File: src/rtl/led_status_pkg.sv
// Shared definitions for the LED status blink code: frame geometry, the
// decoder FSM encoding and a saturating pulse-count helper.
package led_status_pkg;

    // Frame geometry of the blink line code
    localparam int FRAME_SLOTS    = 16;
    localparam int PULSE_SLOTS[3] = '{10, 12, 14};
    localparam int MAX_STATE      = 2;

    // Decoder FSM states
    typedef enum logic [2:0] {
        HUNT  = 3'd0,
        ARMED = 3'd1,
        PULSE = 3'd2,
        INTER = 3'd3,
        CLOSE = 3'd4,
        ERR   = 3'd5
    } fsm_state_t;

    // Pulse counter increment that sticks at 7; anything above 3 is already malformed
    function automatic logic [2:0] pcnt_inc(input logic [2:0] p);
        return (p == 3'd7) ? p : p + 3'd1;
    endfunction

endpackage

File: src/rtl/led_in_sync.sv
// Brings the asynchronous LED input into the clock domain.
// Optional macro LED_DECODE_DEGLITCH_EN adds a 3-sample majority filter
// (two extra clocks of latency, single-clock glitches removed).
module led_in_sync (
    input  logic Clk,
    input  logic Rst_n,
    input  logic i_led,
    output logic o_s_in
);

    logic r_sync1;
    logic r_sync2;

    // Two-flop synchronizer
    always_ff @(posedge Clk or negedge Rst_n) begin
        if (!Rst_n) begin
            r_sync1 <= 1'b0;
            r_sync2 <= 1'b0;
        end else begin
            r_sync1 <= i_led;
            r_sync2 <= r_sync1;
        end
    end

`ifdef LED_DECODE_DEGLITCH_EN
    logic r_d1;
    logic r_d2;
    logic r_filt;

    // Majority of three consecutive samples; a lone sample can never win
    always_ff @(posedge Clk or negedge Rst_n) begin
        if (!Rst_n) begin
            r_d1   <= 1'b0;
            r_d2   <= 1'b0;
            r_filt <= 1'b0;
        end else begin
            r_d1   <= r_sync2;
            r_d2   <= r_d1;
            r_filt <= (r_sync2 & r_d1) | (r_sync2 & r_d2) | (r_d1 & r_d2);
        end
    end

    assign o_s_in = r_filt;
`else
    assign o_s_in = r_sync2;
`endif

endmodule

File: src/rtl/led_blink_decoder.sv
// Receive side of the LED status blink code. Measures run lengths of the
// synchronized input and decodes 1/2/3 pulses into status 0/1/2.
// Optional macro LED_DECODE_DEGLITCH_EN enables the input majority filter.
module led_blink_decoder
    import led_status_pkg::*;
#(
    parameter int CNTR_TICK  = 4,
    parameter int TOL        = 1,
    parameter int GAP_SLOTS  = 8,
    parameter int LOSS_SLOTS = 40,
    parameter int RUN_W      = 8
) (
    input  logic       Clk,
    input  logic       Rst_n,
    input  logic       led_in,
    output logic [1:0] state,
    output logic       state_valid,
    output logic       frame_done,
    output logic       frame_err,
    output logic [7:0] err_cnt,
    output logic [2:0] o_dbg_fsm
);

    // Run lengths are compared one bit wider so the +1 never wraps
    localparam logic [RUN_W:0] WIN_LO   = (RUN_W+1)'(CNTR_TICK - TOL);
    localparam logic [RUN_W:0] WIN_HI   = (RUN_W+1)'(CNTR_TICK + TOL);
    localparam logic [RUN_W:0] GAP_RUN  = (RUN_W+1)'(GAP_SLOTS * CNTR_TICK - 1);
    localparam logic [RUN_W:0] LOSS_RUN = (RUN_W+1)'(LOSS_SLOTS * CNTR_TICK);

    logic             w_s_in;
    logic             r_s_prev;
    logic             w_rise;
    logic             w_fall;
    logic             w_low;
    logic             w_high;
    logic [RUN_W-1:0] r_run;
    logic [RUN_W:0]   w_run;
    logic             w_in_win;

    fsm_state_t       r_fsm;
    fsm_state_t       w_fsm_nxt;
    logic [2:0]       r_pcnt;
    logic [2:0]       w_pcnt_nxt;
    logic [1:0]       r_state;
    logic [1:0]       w_state_nxt;
    logic             r_valid;
    logic             w_valid_nxt;
    logic             r_done;
    logic             w_done_nxt;
    logic             r_err;
    logic             w_err_nxt;
    logic [7:0]       r_err_cnt;

    led_in_sync u_sync (
        .Clk    (Clk),
        .Rst_n  (Rst_n),
        .i_led  (led_in),
        .o_s_in (w_s_in)
    );

    assign w_rise   = w_s_in & ~r_s_prev;
    assign w_fall   = ~w_s_in & r_s_prev;
    // Steady levels: on an edge cycle w_run still describes the run that just ended
    assign w_low    = ~w_s_in & ~r_s_prev;
    assign w_high   = w_s_in & r_s_prev;
    // Clocks since the last edge (r_run is cleared to 0 the clock after an edge)
    assign w_run    = {1'b0, r_run} + {{RUN_W{1'b0}}, 1'b1};
    assign w_in_win = (w_run >= WIN_LO) && (w_run <= WIN_HI);

    // Edge history and saturating run-length counter
    always_ff @(posedge Clk or negedge Rst_n) begin
        if (!Rst_n) begin
            r_s_prev <= 1'b0;
            r_run    <= '0;
        end else begin
            r_s_prev <= w_s_in;
            if (w_rise || w_fall) begin
                r_run <= '0;
            end else if (r_run != {RUN_W{1'b1}}) begin
                r_run <= r_run + {{(RUN_W-1){1'b0}}, 1'b1};
            end
        end
    end

    // Next state plus next output values; strobes become visible in CLOSE/ERR
    always_comb begin
        w_fsm_nxt   = r_fsm;
        w_pcnt_nxt  = r_pcnt;
        w_state_nxt = r_state;
        w_valid_nxt = r_valid;
        w_done_nxt  = 1'b0;
        w_err_nxt   = 1'b0;
        case (r_fsm)
            HUNT: begin
                if (w_low && (w_run == GAP_RUN)) begin
                    w_fsm_nxt = ARMED;
                end
            end
            ARMED: begin
                if (w_rise) begin
                    w_fsm_nxt  = PULSE;
                    w_pcnt_nxt = 3'd1;
                end else if (w_low && (w_run == LOSS_RUN)) begin
                    w_valid_nxt = 1'b0;
                end
            end
            PULSE: begin
                if (w_fall) begin
                    if (w_in_win) begin
                        w_fsm_nxt = INTER;
                    end else begin
                        w_fsm_nxt   = ERR;
                        w_err_nxt   = 1'b1;
                        w_valid_nxt = 1'b0;
                    end
                end else if (w_high && (w_run > WIN_HI)) begin
                    w_fsm_nxt   = ERR;
                    w_err_nxt   = 1'b1;
                    w_valid_nxt = 1'b0;
                end
            end
            INTER: begin
                if (w_rise) begin
                    if (w_in_win) begin
                        w_fsm_nxt  = PULSE;
                        w_pcnt_nxt = pcnt_inc(r_pcnt);
                    end else begin
                        w_fsm_nxt   = ERR;
                        w_err_nxt   = 1'b1;
                        w_valid_nxt = 1'b0;
                    end
                end else if (w_low && (w_run == GAP_RUN)) begin
                    w_fsm_nxt = CLOSE;
                    if ((r_pcnt != 3'd0) && (r_pcnt <= 3'(MAX_STATE + 1))) begin
                        w_done_nxt  = 1'b1;
                        w_state_nxt = 2'(r_pcnt - 3'd1);
                        w_valid_nxt = 1'b1;
                    end else begin
                        w_err_nxt   = 1'b1;
                        w_valid_nxt = 1'b0;
                    end
                end
            end
            CLOSE:   w_fsm_nxt = ARMED;
            ERR:     w_fsm_nxt = HUNT;
            default: w_fsm_nxt = HUNT;
        endcase
    end

    // FSM, pulse counter and output registers
    always_ff @(posedge Clk or negedge Rst_n) begin
        if (!Rst_n) begin
            r_fsm     <= HUNT;
            r_pcnt    <= '0;
            r_state   <= '0;
            r_valid   <= 1'b0;
            r_done    <= 1'b0;
            r_err     <= 1'b0;
            r_err_cnt <= '0;
        end else begin
            r_fsm   <= w_fsm_nxt;
            r_pcnt  <= w_pcnt_nxt;
            r_state <= w_state_nxt;
            r_valid <= w_valid_nxt;
            r_done  <= w_done_nxt;
            r_err   <= w_err_nxt;
            if (w_err_nxt && (r_err_cnt != 8'hFF)) begin
                r_err_cnt <= r_err_cnt + 8'd1;
            end
        end
    end

    assign state       = r_state;
    assign state_valid = r_valid;
    assign frame_done  = r_done;
    assign frame_err   = r_err;
    assign err_cnt     = r_err_cnt;
    assign o_dbg_fsm   = r_fsm;

endmodule

File: config.mk
export PLATFORM = asap7
export DESIGN_NAME = led_blink_decoder
export DESIGN_NICKNAME = d
export VERILOG_FILES = /design/src/rtl/led_status_pkg.sv /design/src/rtl/led_in_sync.sv /design/src/rtl/led_blink_decoder.sv
export SDC_FILE = /design/constraint.sdc
export NUM_CORES = 1
export LEC_CHECK = 0
export BUFFER_PORTS_ARGS = -buffer_cell BUFx2_ASAP7_75t_R
export CORE_MARGIN = 0.75
export CORE_UTILIZATION = 66
export CORNER = WC
export CTS_BUF_LIST = BUFx4_ASAP7_75t_R BUFx8_ASAP7_75t_R
export CTS_CLUSTER_DIAMETER = 8
export DETAILED_ROUTE_END_ITERATION = 10
export GPL_ROUTABILITY_DRIVEN = 0
export GPL_TIMING_DRIVEN = 1
export PLACE_DENSITY = 0.89
export SYNTH_ARGS = -nofsm -noshare
export SYNTH_HDL_FRONTEND = slang
export SYNTH_HIERARCHICAL = 1
export SYNTH_MINIMUM_KEEP_SIZE = 0
export SYNTH_SLANG_ARGS = --single-unit
File: constraint.sdc
# times in ps, capacitances in fF
create_clock -name Clk -period 1130 [get_ports Clk]
set_clock_uncertainty 15 [all_clocks]
set_input_delay 169.5 -clock Clk [delete_from_list [all_inputs] [get_ports Clk]]
set_output_delay 169.5 -clock Clk [all_outputs]
set_load 1 [all_outputs]
* Word-level counts from Yosys, hierarchy flattened
Cells that the tools add are included.
** Operators by class
- Muxes and demuxes :: 35
- Bitwise operators :: 7
- $add $sub $neg :: 5
- Reductions and logical operators :: 16
- Equality and inequality tests :: 18
- Order comparisons :: 4
** Operators by type and width (number)
- 3-bit two-way mux :: 12
- 1-bit two-way mux :: 17
- 8-bit by 1-bit adder with 8-bit output, second input constant :: 2
- 8-bit two-way mux :: 2
- 8-bit != test, second input constant :: 2
- 3-bit case mux with 5 select lines :: 1
- 2-bit != test, second input constant :: 7
- 5-bit AND reduction :: 2
- 8-bit by 1-bit adder with 9-bit output, second input constant :: 1
- 9-bit by 5-bit equality test with 1-bit output, second input constant :: 1
- 9-bit by 8-bit equality test with 1-bit output, second input constant :: 1
- 9-bit by 2-bit greater-or-equal comparator with 1-bit output, second input constant :: 1
- 9-bit by 3-bit > comparator with 1-bit output, second input constant :: 1
- 9-bit by 3-bit less-or-equal comparator with 1-bit output, second input constant :: 1
- 4-bit AND reduction :: 2
- 3-bit by 2-bit equality test with 1-bit output, second input constant :: 2
- 3-bit equality test, second input constant :: 2
- 1-bit logical AND :: 6
- 3-bit != test, second input constant :: 2
- 3-bit case mux with 2 select lines :: 1
- 3-bit nonzero test :: 2
- 1-bit AND :: 4
- 2-bit nonzero test :: 2
- 3-bit by 1-bit adder with 3-bit output, second input constant :: 1
- other kinds (8) :: 10
** Word-level totals
- Register bits :: 30

* Depth between registers and ports, before layout
Gate-level depths: netlist (run 1).
- Word-level depth :: 7
- Depth in mapped cells :: 9

* By module
The synthesis (run 1) kept the hierarchy.
** By module, submodules not included
- led_blink_decoder :: cells an instance 181, area each 25.355 µm², instances 1
- led_in_sync :: cells an instance 5, area each 0.948 µm², instances 1

* Least setup slack after synthesis (run 1)
No wires, ideal clock.
- Path type :: register to register
- Start :: register r_run[2]
- End :: register r_err_cnt[3] (netlist: err_cnt[3])
- Cell stages (with the launch flop) :: 9
- Setup slack :: 596.1 ps
- Arrival time :: 481.5 ps
- Path buffers :: 2
- Path through :: DFFASRHQNx1 -> OR5x1 -> BUFx6f -> OA21x2 -> AO21x1 -> OA211x2 -> BUFx6f -> OR5x1 -> XNOR2x1
** Between the ends
- Longest elaborated chain between the ends :: 7
- Elaborated cells between the ends (all ways) :: 15
- Classes of those cells :: add/sub: 1; order compare: 3; eq/ne: 1; mux: 6; reduce/logical: 4
** Ends and longest elaborated chain
- start: declaration :: line led_blink_decoder.sv:36 : logic [RUN_W-1:0] r_run;
- start signal: assignment :: line led_blink_decoder.sv:80 : r_run <= r_run + {{(RUN_W-1){1'b0}}, 1'b1};
- 8-bit by 1-bit adder with 9-bit output * :: line led_blink_decoder.sv:67 : assign w_run = {1'b0, r_run} + {{RUN_W{1'b0}}, 1'b1};
- 9-bit by 2-bit greater-or-equal comparator with 1-bit output (tied with other cells) :: line led_blink_decoder.sv:68 : assign w_in_win = (w_run >= WIN_LO) && (w_run <= WIN_HI);
- 1-bit logical AND (on tied branches) :: line led_blink_decoder.sv:68, led_blink_decoder.sv:116, led_blink_decoder.sv:132
- 1-bit two-way mux (on tied branches)
- 1-bit two-way mux (on tied branches) :: line led_blink_decoder.sv:123, led_blink_decoder.sv:108
- 1-bit case mux with 2 select lines * :: line led_blink_decoder.sv:93 : case (r_fsm)
- 1-bit logical AND * :: line led_blink_decoder.sv:167 : if (w_err_nxt && (r_err_cnt != 8'hFF)) begin
- end signal: assignment :: line led_blink_decoder.sv:168 : r_err_cnt <= r_err_cnt + 8'd1;
- end: declaration :: line led_blink_decoder.sv:52 : logic [7:0] r_err_cnt;
Mark *: on every way between the ends. The rest lies on a longest branch, timed or not.
A chain may end at the register's enable or synchronous reset.

* Worst setup path after layout (run 1)
- Start :: register r_run[1]
- End :: register r_err_cnt[3] (netlist: err_cnt[3])
Same word-level chain as after synthesis.

==> reports/results.txt, run 1 <==
max-slew violation total from the final report = 0
areal power density over the cells = 1428 nW/um^2
combined global-route utilization of all metal layers = 9.474%
most frequent cell after synthesis = DFFASRHQNx1_ASAP7_75t_R
post-route worst hold slack = 61.61 ps
proportion of layout cells with a drive suffix above 1 = 25.99%
yosys warns = 33
highest cell delay on the worst timing path = 129 ps
list of cells traversed by the critical path = OR5x1 > OA21x2 > AO21x1 > OA211x2 > OR5x1 > XNOR2x1
dominant synthesized flop cell = DFFASRHQNx1_ASAP7_75t_R
Worst R2R Setup Slack = 580 ps
antenna viol nets, final = 0
run status = finished clean
sequential cell fraction of total power = 41.3%
die height = 7.812 um
floorplan die width = 7.812 um
post-detail-place hpwl = 309.9 um
Avg WL per Cell = 1.465 um
Worst IR Drop VDD = 723.8 uV
share of total power consumed by net switching = 31.68%
CP max-delay cell = DFFASRHQNx1_ASAP7_75t_R
CTS H-tree lvls = 2
post-CTS clock slew at the launch and capture registers of the worst setup and hold paths = 28 ps
maximum capacitance violations = 0
total number of placement rows = 23
total inserted antenna cells = 0
cell count along the critical path = 6
cell count after synthesis = 186
DIE AREA = 61.03 um^2
Post-CTS Resized = 0
clk buf depth = 2
most used standard cells in the synthesized netlist = 30 x DFFASRHQNx1_ASAP7_75t_R, 23 x INVx1_ASAP7_75t_R, 13 x AO21x1_ASAP7_75t_R
hold violation total from the final report = 0
CTS root buf = BUFx4_ASAP7_75t_R
number of buffers added for setup after CTS = 0
headroom to the max-slew limit = 39.16%
Via density = 6.337
flip-flop and latch count after synthesis = 30
Worst Path Arrival = 584 ps
post-synth cell types = 32
CTS Hold Buffers Added = 0
cell taking the most area after synthesis = DFFASRHQNx1_ASAP7_75t_R
net count of the finished layout = 229
worst setup path end = err_cnt[3]
starting density of the core = 67.62%
minimum clock period after layout = 550.4 ps
family with the most delay on the worst path = simple AND/OR/NAND/NOR gates
sink count of the clock tree = 30
share of synthesized area occupied by flip-flops and latches = 43.24%
Remaining DRCs = 0
leakage power total = 328.8 nW
net switching component of the power = 0.00001343 W
internal power = 0.00002864 W
port buffer count = 18
vias after detailed routing = 1730
combinational share of power = 16.3%
count of buffer and inverter cells on the critical path = 0
critical path type = reg2reg
number of non-filler instances in the completed layout = 273
number of top-level pins = 19
largest cells by area after synthesis = DFFASRHQNx1_ASAP7_75t_R 43%, AO21x1_ASAP7_75t_R 4.3%, AND3x1_ASAP7_75t_R 4.0%
endpoint type of the worst setup path = flip-flop
min-delay worst type = reg2reg
unrepaired setup endpoints after global routing = no
clock tree from TritonCTS = done
transition time of the tightest slew-check pin = 194.7 ps
cell count after placement = 265
via count of the first global-routing pass = 1592
Iteration-0 DRC Markers = 55
depth of the worst register-to-register path = 6
clock insertion delay at the later pin of the skew report = 78 ps
summed negative setup slack over all endpoints = 0 ps
final number of setup-violating endpoints = 0
Clk network pwr share = 42.4%
required time worst endpoint = 1164 ps
endpoint of the worst register-to-register path = err_cnt[3]
Post-Route WL = 400 um
first-pass GRT wire length = 711 um
most frequent cell on the critical path = OR5x1_ASAP7_75t_R
kind of start point of the critical path = flip-flop
Worst Path Max Fanout = 9
final global-route overflow total = 0
maximum number of pins on one net before global-route repair = 31
first drt pass iteration count = 3
per-instance average area after synthesis = 0.1414 um^2
fmax = 1817 MHz
crit share post-route = 48.70%
crit path launch = r_run[1]
number of buffers created by CTS = 5
share of synthesized registers carrying an async set or reset = 100.0%
area of the core = 38.90 um^2
Area Overhead vs Synth = 12.86%
critical register-to-register path startpoint = r_run[1]
area share of the largest cell type after synthesis = 43.24%
post-synthesis instance area = 26.30 um^2
-- cell families after synthesis --
| logic type | after synthesis | share of synthesized area (%) |
|---|---|---|
| other | 2 | 0.3326 |
| XOR/XNOR | 10 | 6.264 |
| flip-flops | 30 | 43.24 |
| AO/OA/AOI/OAI | 41 | 17.02 |
| buffers and inverters | 39 | 9.756 |
| AND/OR/NAND/NOR | 64 | 23.39 |
-- how the worst min path moves through the flow --
| stage | depth (start not counted) | to | slack, ps | from |
|---|---|---|---|---|
| after detailed placement | 1 | u_sync/o_s_in | 62 | u_sync/r_sync1 |
| after CTS | 1 | u_sync/o_s_in | 62 | u_sync/r_sync1 |
| after floorplan | 1 | u_sync/o_s_in | 59 | u_sync/r_sync1 |
| after global routing | 1 | u_sync/o_s_in | 63 | u_sync/r_sync1 |
| after global placement | 1 | u_sync/o_s_in | 62 | u_sync/r_sync1 |
| final | 1 | u_sync/o_s_in | 62 | u_sync/r_sync1 |
-- per-layer routing --
layer	GRT usage (%)	up-vias	wire length (um)
M1	-	669	-
M2	20.79	950	148
M3	19.19	93	207
M4	3.504	18	32
M5	3.028	0	11
M6	0	0	0
M7	0	-	0
-- placed cells by master, fill, tap and decap left out --
master / count
OR5x2_ASAP7_75t_R: 1
NOR2x1_ASAP7_75t_R: 5
XNOR2x1_ASAP7_75t_R: 3
OR5x1_ASAP7_75t_R: 4
AO21x1_ASAP7_75t_R: 13
OAI22x1_ASAP7_75t_R: 2
NAND3x1_ASAP7_75t_R: 1
BUFx2_ASAP7_75t_R: 18
OR4x1_ASAP7_75t_R: 4
NAND2x1_ASAP7_75t_R: 12
OAI21x1_ASAP7_75t_R: 7
OR2x2_ASAP7_75t_R: 7
AOI21x1_ASAP7_75t_R: 7
XOR2x2_ASAP7_75t_R: 4
OR3x1_ASAP7_75t_R: 9
AND3x1_ASAP7_75t_R: 12
BUFx4_ASAP7_75t_R: 6
BUFx8_ASAP7_75t_R: 1
OA21x2_ASAP7_75t_R: 7
OR4x2_ASAP7_75t_R: 3
DFFASRHQNx1_ASAP7_75t_R: 30
INVx3_ASAP7_75t_R: 3
INVx1_ASAP7_75t_R: 23
XNOR2x2_ASAP7_75t_R: 3
TIEHIx1_ASAP7_75t_R: 30
AND2x2_ASAP7_75t_R: 2
OA211x2_ASAP7_75t_R: 3
INVx2_ASAP7_75t_R: 1
AND4x1_ASAP7_75t_R: 2
NOR3x1_ASAP7_75t_R: 2
AOI221x1_ASAP7_75t_R: 1
AO221x1_ASAP7_75t_R: 1
-- final cells by class --
| class | instances | area (um^2) |
|---|---|---|
| clock inverters | 1 | 0.05832 |
| flip-flops and latches | 30 | 11.37 |
| multi-input cells | 115 | 12.28 |
| repair buffers | 18 | 1.312 |
| tie cells | 30 | 1.312 |
| clock buffers | 7 | 0.7873 |
| fillers | 184 | 9.215 |
| inverters | 26 | 1.225 |
| well taps | 46 | 1.341 |
-- flip-flops by register name, indices dropped and copies added (netlist names) --
name	flops
err_cnt	8
r_run	8
o_dbg_fsm	3
r_pcnt	3
state	2
frame_done	1
frame_err	1
r_s_prev	1
state_valid	1
u_sync/o_s_in	1
u_sync/r_sync1	1
-- worst register-to-register path: stages, from the launching register on --
cell and delay, ps:
DFFASRHQNx1_ASAP7_75t_R 129, OR5x1_ASAP7_75t_R 114, OA21x2_ASAP7_75t_R 56, AO21x1_ASAP7_75t_R 31, OA211x2_ASAP7_75t_R 70, OR5x1_ASAP7_75t_R 86, XNOR2x1_ASAP7_75t_R 22
-- power groups by stage --
| stage | Clock (W) | Sequential [W] | Combinational [W] |
|---|---|---|---|
| after CTS | 0.0000180 | 0.0000175 | 0.00000689 |
| after detailed placement | 0 | 0.0000179 | 0.00000684 |
| after floorplan | 0 | 0.0000167 | 0.00000764 |
| final | 0.0000180 | 0.0000175 | 0.00000690 |
| after global placement | 0 | 0.0000178 | 0.00000676 |
| after global routing | 0.0000190 | 0.0000177 | 0.00000736 |
-- through the flow --
stage                     setup slack, ps  instance area (um^2)  total power (W)  utilization [%]
final                               579.6                 29.68       0.00004240            76.31
after global routing                562.1                 29.68       0.00004408            76.31
after CTS                           577.8                 29.68       0.00004244            76.31
after detailed placement            576.3                 28.84       0.00002477            74.14
after global placement              587.4                 28.84       0.00002458            74.14
after floorplan                     596.1                 27.53       0.00002437                -
Note: power is estimated with default switching activity, not from simulation.
==> inputs of run 2 (changes only) <==
- ABC_AREA: unset -> 1
- CORE_UTILIZATION: 66 -> 61
- PLACE_DENSITY: 0.89 -> 0.83
- clock period: 1130 -> 510 ps (I/O delays scaled with it)
==> reports/results.txt, run 2 <==
run status = finished with violations
violations in the final reports = setup timing
number of non-filler instances in the completed layout = 347 (+27%)
sink count of the clock tree = 30 (unchanged)
per-instance average area after synthesis = 0.1340 um^2 (-5.2%)
maximum capacitance violations = 0 (unchanged)
total inserted antenna cells = 0 (unchanged)
CTS root buf = BUFx4_ASAP7_75t_R
starting density of the core = 63.19% (-4.4 points)
min-delay worst type = in2reg
highest cell delay on the worst timing path = 108 ps (-21 ps)
net count of the finished layout = 300 (+31%)
share of synthesized area occupied by flip-flops and latches = 38.58% (-4.7 points)
clock tree from TritonCTS = done
length of routed wiring on M2 = 178 um (+20%)
Avg WL per Cell = 1.360 um (-7.2%)
share of total power consumed by net switching = 37.51% (+5.8 points)
most common cell after layout, fill and taps aside = BUFx2_ASAP7_75t_R
via count of the first global-routing pass = 1832 (+15%)
port buffer count = 18 (unchanged)
yosys warns = 33 (unchanged)
clk buf depth = 2 (unchanged)
cell count after synthesis = 220 (+18%)
kind of start point of the critical path = flip-flop
Post-Route WL = 472 um (+18%)
final number of setup-violating endpoints = 1 (+1)
CTS H-tree lvls = 2 (unchanged)
crit path launch = r_run[0]
minimum clock period after layout = 513.7 ps (-36.67 ps)
antenna viol nets, final = 0 (unchanged)
Remaining DRCs = 0 (unchanged)
routed wl M3 = 246 um (+19%)
list of cells traversed by the critical path = BUFx3 > XNOR2x2 > NOR2x1 > NOR2x2 > NAND2x2 > NOR2x2 > AOI21x1 > NOR2x2 > AOI21x1 > NAND2x1 > NAND2x2
clock insertion delay at the later pin of the skew report = 77 ps (about the same)
first drt pass iteration count = 2 (-1)
first-pass GRT wire length = 791 um (+11%)
post-detail-place hpwl = 369.4 um (+19%)
Worst IR Drop VDD = 1008 uV (+39%)
maximum number of pins on one net before global-route repair = 31 (unchanged)
vias after detailed routing = 2024 (+17%)
worst setup slack after layout = -3.688 ps (-583.3 ps)
proportion of layout cells with a drive suffix above 1 = 34.01% (+8.0 points)
internal power = 0.00005997 W (+110%)
Filler Cells Inserted = 242 (+32%)
Worst Path Arrival = 547 ps (-37 ps)
unrepaired setup endpoints after global routing = yes
highest-count cells in the layout ignoring fill and taps = 39 x BUFx2_ASAP7_75t_R, 37 x INVx1_ASAP7_75t_R, 30 x DFFASRHQNx1_ASAP7_75t_R, 30 x TIEHIx1_ASAP7_75t_R, 19 x NOR2x1_ASAP7_75t_R
Iteration-0 DRC Markers = 12 (-78%)
crit share post-route = 100.7% (+52 points)
DIE AREA = 71.42 um^2 (+17%)
sequential cell fraction of total power = 38.8% (-2.5 points)
Clk network pwr share = 33.6% (-8.8 points)
area share of the largest cell type after synthesis = 38.58% (-4.7 points)
post-CTS clock slew at the launch and capture registers of the worst setup and hold paths = 29 ps (about the same)
cell taking the most area after synthesis = DFFASRHQNx1_ASAP7_75t_R
largest cells by area after synthesis = DFFASRHQNx1_ASAP7_75t_R 39%, OAI21x1_ASAP7_75t_R 6.7%, NOR2x1_ASAP7_75t_R 5.9%
critical path type = reg2reg
most frequent cell on the critical path = NOR2x2_ASAP7_75t_R
dominant synthesized flop cell = DFFASRHQNx1_ASAP7_75t_R
headroom to the max-slew limit = 37.45% (-1.7 points)
floorplan die width = 8.451 um (+8.2%)
Worst Path Max Fanout = 4 (-5)
hold violation total from the final report = 0 (unchanged)
total number of placement rows = 25 (+8.7%)
Via density = 5.833 (-8.0%)
max-slew violation total from the final report = 0 (unchanged)
number of top-level pins = 19 (unchanged)
most used standard cells in the synthesized netlist = 37 x INVx1_ASAP7_75t_R, 30 x DFFASRHQNx1_ASAP7_75t_R, 20 x NOR2x1_ASAP7_75t_R
Area Overhead vs Synth = 22.20%
areal power density over the cells = 2683 nW/um^2 (+88%)
die height = 8.451 um (+8.2%)
combinational share of power = 27.5% (+11 points)
leakage power total = 436.6 nW (+33%)
most frequent cell after synthesis = INVx1_ASAP7_75t_R
flip-flop and latch count after synthesis = 30 (unchanged)
post-layout utilization of the core = 77.22% (+0.91 points)
endpoint of the worst register-to-register path = err_cnt[2]
highest metal layer with signal wires = M5
post-synth cell types = 28 (-13%)
Worst R2R Setup Slack = -4 ps (-583 ps)
post-synthesis instance area = 29.48 um^2 (+12%)
critical register-to-register path startpoint = r_run[0]
transition time of the tightest slew-check pin = 200.2 ps (+5.477 ps)
depth of the worst register-to-register path = 11 (+5)
cell count after placement = 330 (+25%)
share of synthesized registers carrying an async set or reset = 100.0% (unchanged)
endpoint type of the worst setup path = flip-flop
worst setup path end = err_cnt[2]
required time worst endpoint = 543 ps (-621 ps)
wire length on M4 = 36 um (+13%)
fmax = 1947 MHz (+7.1%)
combined global-route utilization of all metal layers = 8.881% (-0.59 points)
number of buffers created by CTS = 5 (unchanged)
net switching component of the power = 0.00003626 W (+170%)
CP max-delay cell = DFFASRHQNx1_ASAP7_75t_R
area of the core = 46.66 um^2 (+20%)
final global-route overflow total = 0 (unchanged)
[run 2: cell families after synthesis]
family	Yosys count	share of synthesized area, %
AO/OA/AOI/OAI	51	18.74
XOR/XNOR	10	5.490
buffers and inverters	42	6.578
flip-flops	30	38.58
other	2	0.2967
AND/OR/NAND/NOR	85	30.32
[run 2: what timing repair did]
action / 4_1_cts / 5_1_grt
setup buffers: 2 / 7
hold buffers: 1 / 0
endpoints found under the hold margin: 1 / 0
pin swaps: 4 / 15
resized for setup: 1 / 3
setup endpoints to repair: 7 / 13
[run 2: critical path: cells and delay by family (launching register included)]
family                    cells  cell delay, ps
xor gates and xnor gates      1              60
buffers and inverters         1              40
AOI/OAI and AO/OA             2              75
DFF                           1             108
and+or+nand+nor               7             185
[run 2: routing by layer]
metal	vias to the layer above	global-route usage, %
M1	811	-
M2	1103	20.66
M3	94	18.24
M4	16	2.162
M5	0	2.211
M6	0	0
M7	-	0
[run 2: final cells by class]
class	instances	area, um^2	area share [%]
clock buffer	5	0.5103	1.416
clock inverter	2	0.1166	0.3238
inverter	42	1.939	5.382
multi-input combinational	146	16.21	45.00
sequential	30	11.37	31.57
tap	50	1.458	4.047
tie	30	1.312	3.642
timing repair buffer	42	3.106	8.620
[run 2: worst min path at each step]
stage,from,end,cells after the start
floorplan,Rst_n,err_cnt[0],0
global placement,u_sync/r_sync1,u_sync/o_s_in,1
detailed placement,u_sync/r_sync1,u_sync/o_s_in,1
CTS,led_in,u_sync/r_sync1,2
global route,led_in,u_sync/r_sync1,2
finish,led_in,u_sync/r_sync1,2
[run 2: per-stage QoR]
step	worst slack [ps]	hold slack (ps)	cell area, um^2	total power (W)	setup TNS, ps
2_1_floorplan	4.139	33.25	30.71	0.00005884	0
3_3_place_gp	1.880	60.29	34.50	0.00006316	0
3_5_place_dp	-8.175	63.08	34.50	0.00006331	-25.67
4_1_cts	-0.2661	8.477	35.36	0.00009571	-0.2661
5_1_grt	-23.50	7.597	36.03	0.0001004	-129.1
6_report	-3.688	9.264	36.03	0.00009666	-3.688
[run 2: power by group through the flow]
stage	registers (W)	logic (W)	clock network [W]
after CTS	0.0000377	0.0000253	0.0000327
after global placement	0.0000386	0.0000246	0
after global routing	0.0000377	0.0000283	0.0000344
after detailed placement	0.0000386	0.0000247	0
final	0.0000375	0.0000266	0.0000325
after floorplan	0.0000386	0.0000203	0
==> inputs of run 3 (changes only) <==
- CORE_UTILIZATION: 61 -> 66
- MAX_ROUTING_LAYER: unset -> M5
- PLACE_DENSITY: 0.83 -> 0.88
- TNS_END_PERCENT: unset -> 50
- clock period: 510 -> 630 ps (I/O delays scaled with it)
==> reports/results.txt, run 3 (synthesis results as in run 2) <==
worst setup slack after layout = 96.39 ps (+100.1 ps)
Avg WL per Cell = 1.390 um (+2.2%)
hold violation total from the final report = 0 (unchanged)
fmax = 1874 MHz (-3.7%)
most common cell after layout, fill and taps aside = INVx1_ASAP7_75t_R
grt M2 use = 19.74% (-0.92 points)
CTS H-tree lvls = 2 (unchanged)
max-slew violation total from the final report = 0 (unchanged)
combined global-route utilization of all metal layers = 12.16% (+3.3 points)
highest-count cells in the layout ignoring fill and taps = 37 x INVx1_ASAP7_75t_R, 30 x DFFASRHQNx1_ASAP7_75t_R, 30 x TIEHIx1_ASAP7_75t_R, 20 x NOR2x1_ASAP7_75t_R, 19 x BUFx2_ASAP7_75t_R
Filler Cells Inserted = 220 (-9.1%)
via count of the first global-routing pass = 1795 (-2.0%)
number of top-level pins = 19 (unchanged)
minimum clock period after layout = 533.6 ps (+19.92 ps)
clock insertion delay at the later pin of the skew report = 78 ps (about the same)
leakage power total = 398.8 nW (-8.7%)
critical path type = reg2reg
maximum number of pins on one net before global-route repair = 31 (unchanged)
starting density of the core = 68.50% (+5.3 points)
area of the core = 43.04 um^2 (-7.7%)
maximum capacitance violations = 0 (unchanged)
Area Overhead vs Synth = 16.47%
run status = finished clean
Post-Route WL = 449 um (-4.9%)
die height = 8.183 um (-3.2%)
global-route track usage on M4 = 2.790% (+0.63 points)
final global-route overflow total = 0 (unchanged)
wire length on M4 = 37 um (+2.8%)
Worst Setup Slack post-DPL = 95.30 ps (+103.5 ps)
required time worst endpoint = 664 ps (+121 ps)
total inserted antenna cells = 0 (unchanged)
cell count after placement = 314 (-4.8%)
Worst Path Max Fanout = 6 (+2)
clk buf depth = 2 (unchanged)
unrepaired setup endpoints after global routing = no
antenna viol nets, final = 0 (unchanged)
number of buffers created by CTS = 5 (unchanged)
final number of setup-violating endpoints = 0 (-1)
port buffer count = 18 (unchanged)
clock tree from TritonCTS = done
floorplan die width = 8.183 um (-3.2%)
sink count of the clock tree = 30 (unchanged)
vias after detailed routing = 1917 (-5.3%)
first-pass GRT wire length = 791 um (unchanged)
post-layout utilization of the core = 79.78% (+2.6 points)
CP max-delay cell = DFFASRHQNx1_ASAP7_75t_R
length of routed wiring on M2 = 162 um (-9.0%)
routed wl M3 = 237 um (-3.7%)
net count of the finished layout = 277 (-7.7%)
transition time of the tightest slew-check pin = 194.9 ps (-5.230 ps)
Via density = 5.935 (+1.8%)
min-delay worst type = in2reg
M3 demand-to-capacity share in global routing = 19.60% (+1.4 points)
GRT busiest layer = M2
list of cells traversed by the critical path = NOR2x2 > NAND2x2 > XOR2x2 > NAND2x2 > NOR2x2 > AOI21x1 > NOR2x2 > AOI21x1 > NAND2x1 > NAND2x2
first drt pass iteration count = 4 (+2)
headroom to the max-slew limit = 39.08% (+1.6 points)
proportion of layout cells with a drive suffix above 1 = 27.64% (-6.4 points)
number of non-filler instances in the completed layout = 323 (-6.9%)
kind of start point of the critical path = flip-flop
Post-CTS Resized = 0 (-1)
summed negative setup slack over all endpoints = 0 ps (+3.688 ps)
post-detail-place hpwl = 366.5 um (-0.79%)
CTS root buf = BUFx4_ASAP7_75t_R
highest cell delay on the worst timing path = 115 ps (+7 ps)
DIE AREA = 66.96 um^2 (-6.2%)
Worst IR Drop VDD = 968.3 uV (-4.0%)
Remaining DRCs = 0 (unchanged)
crit share post-route = 84.70% (-16 points)
endpoint type of the worst setup path = flip-flop
post-route worst hold slack = 26.09 ps (+16.82 ps)
areal power density over the cells = 2391 nW/um^2 (-11%)
Worst Path Arrival = 568 ps (+21 ps)
post-CTS clock slew at the launch and capture registers of the worst setup and hold paths = 29 ps (about the same)
total number of placement rows = 24 (-4.0%)
Iteration-0 DRC Markers = 27 (+15)
==> run 3: cell count changes in the layout (fill, tap and decap cells not counted), sizes merged <==
cell	previous run	this run
BUF	47	26
INV	44	43
==> run 3: area by class of cell <==
type / instances / area [um^2] / share of cell area [%]
multi-input cells: 146 / 16.08 / 46.84
flip-flops and latches: 30 / 11.37 / 33.12
inverters: 42 / 1.939 / 5.648
well taps: 48 / 1.400 / 4.076
repair buffers: 19 / 1.385 / 4.034
tie cells: 30 / 1.312 / 3.822
clock buffers: 7 / 0.7873 / 2.293
clock inverters: 1 / 0.05832 / 0.1699
==> run 3: per-layer routing <==
metal / vias up / share of wire (%)
M7: - / 0
M4: 17 / 8.2
M6: 0 / 0
M2: 1034 / 36
M5: 0 / 2.7
M3: 100 / 53
M1: 766 / -
==> run 3: where the power goes <==
| part | internal [W] | switching, W | total [W] | leakage [nW] |
|---|---|---|---|---|
| Sequential | 0.0000283 | 0.00000245 | 0.0000308 | 56.8 |
| Clock | 0.0000178 | 0.0000144 | 0.0000322 | 13.9 |
| Combinational | 0.00000661 | 0.0000121 | 0.0000190 | 328 |
| Total | 0.0000528 | 0.0000289 | 0.0000821 | 399 |
==> run 3: worst paths after layout <==
kind / startpoint / endpoint / slack [ps] / cells past startpoint
setup / recovery: r_run[0] / err_cnt[3] / 96 / 10
hold / removal: led_in / u_sync/r_sync1 / 26 / 2
setup reg to reg: r_run[0] / err_cnt[3] / 96 / 10
hold reg to reg: u_sync/r_sync1 / u_sync/o_s_in / 64 / 1
max in group asynchronous: Rst_n / state_valid / 521 / 1
min in group asynchronous: Rst_n / err_cnt[5] / 35 / 1
==> run 3: timing repair <==
item | in CTS | in global routing
setup buffers | 0 | 0
setup endpoints to repair | 0 | 0
hold buffers | 1 | 0
hold endpoints to repair | 1 | 0
==> run 3: worst max-delay path, delay by kind of cell, from the launching register on <==
| family | cells | cell delay (ps) |
|---|---|---|
| DFF | 1 | 115 |
| xor gates and xnor gates | 1 | 56 |
| AOI/OAI and AO/OA | 2 | 84 |
| and+or+nand+nor | 7 | 234 |
==> run 3: metrics by stage <==
step	total power (W)	instance area [um^2]
after detailed placement	0.00005038	33.42
after global routing	0.00008547	34.34
final	0.00008210	34.34
after global placement	0.00005003	33.42
after floorplan	0.00004770	30.71
after CTS	0.00008259	34.34
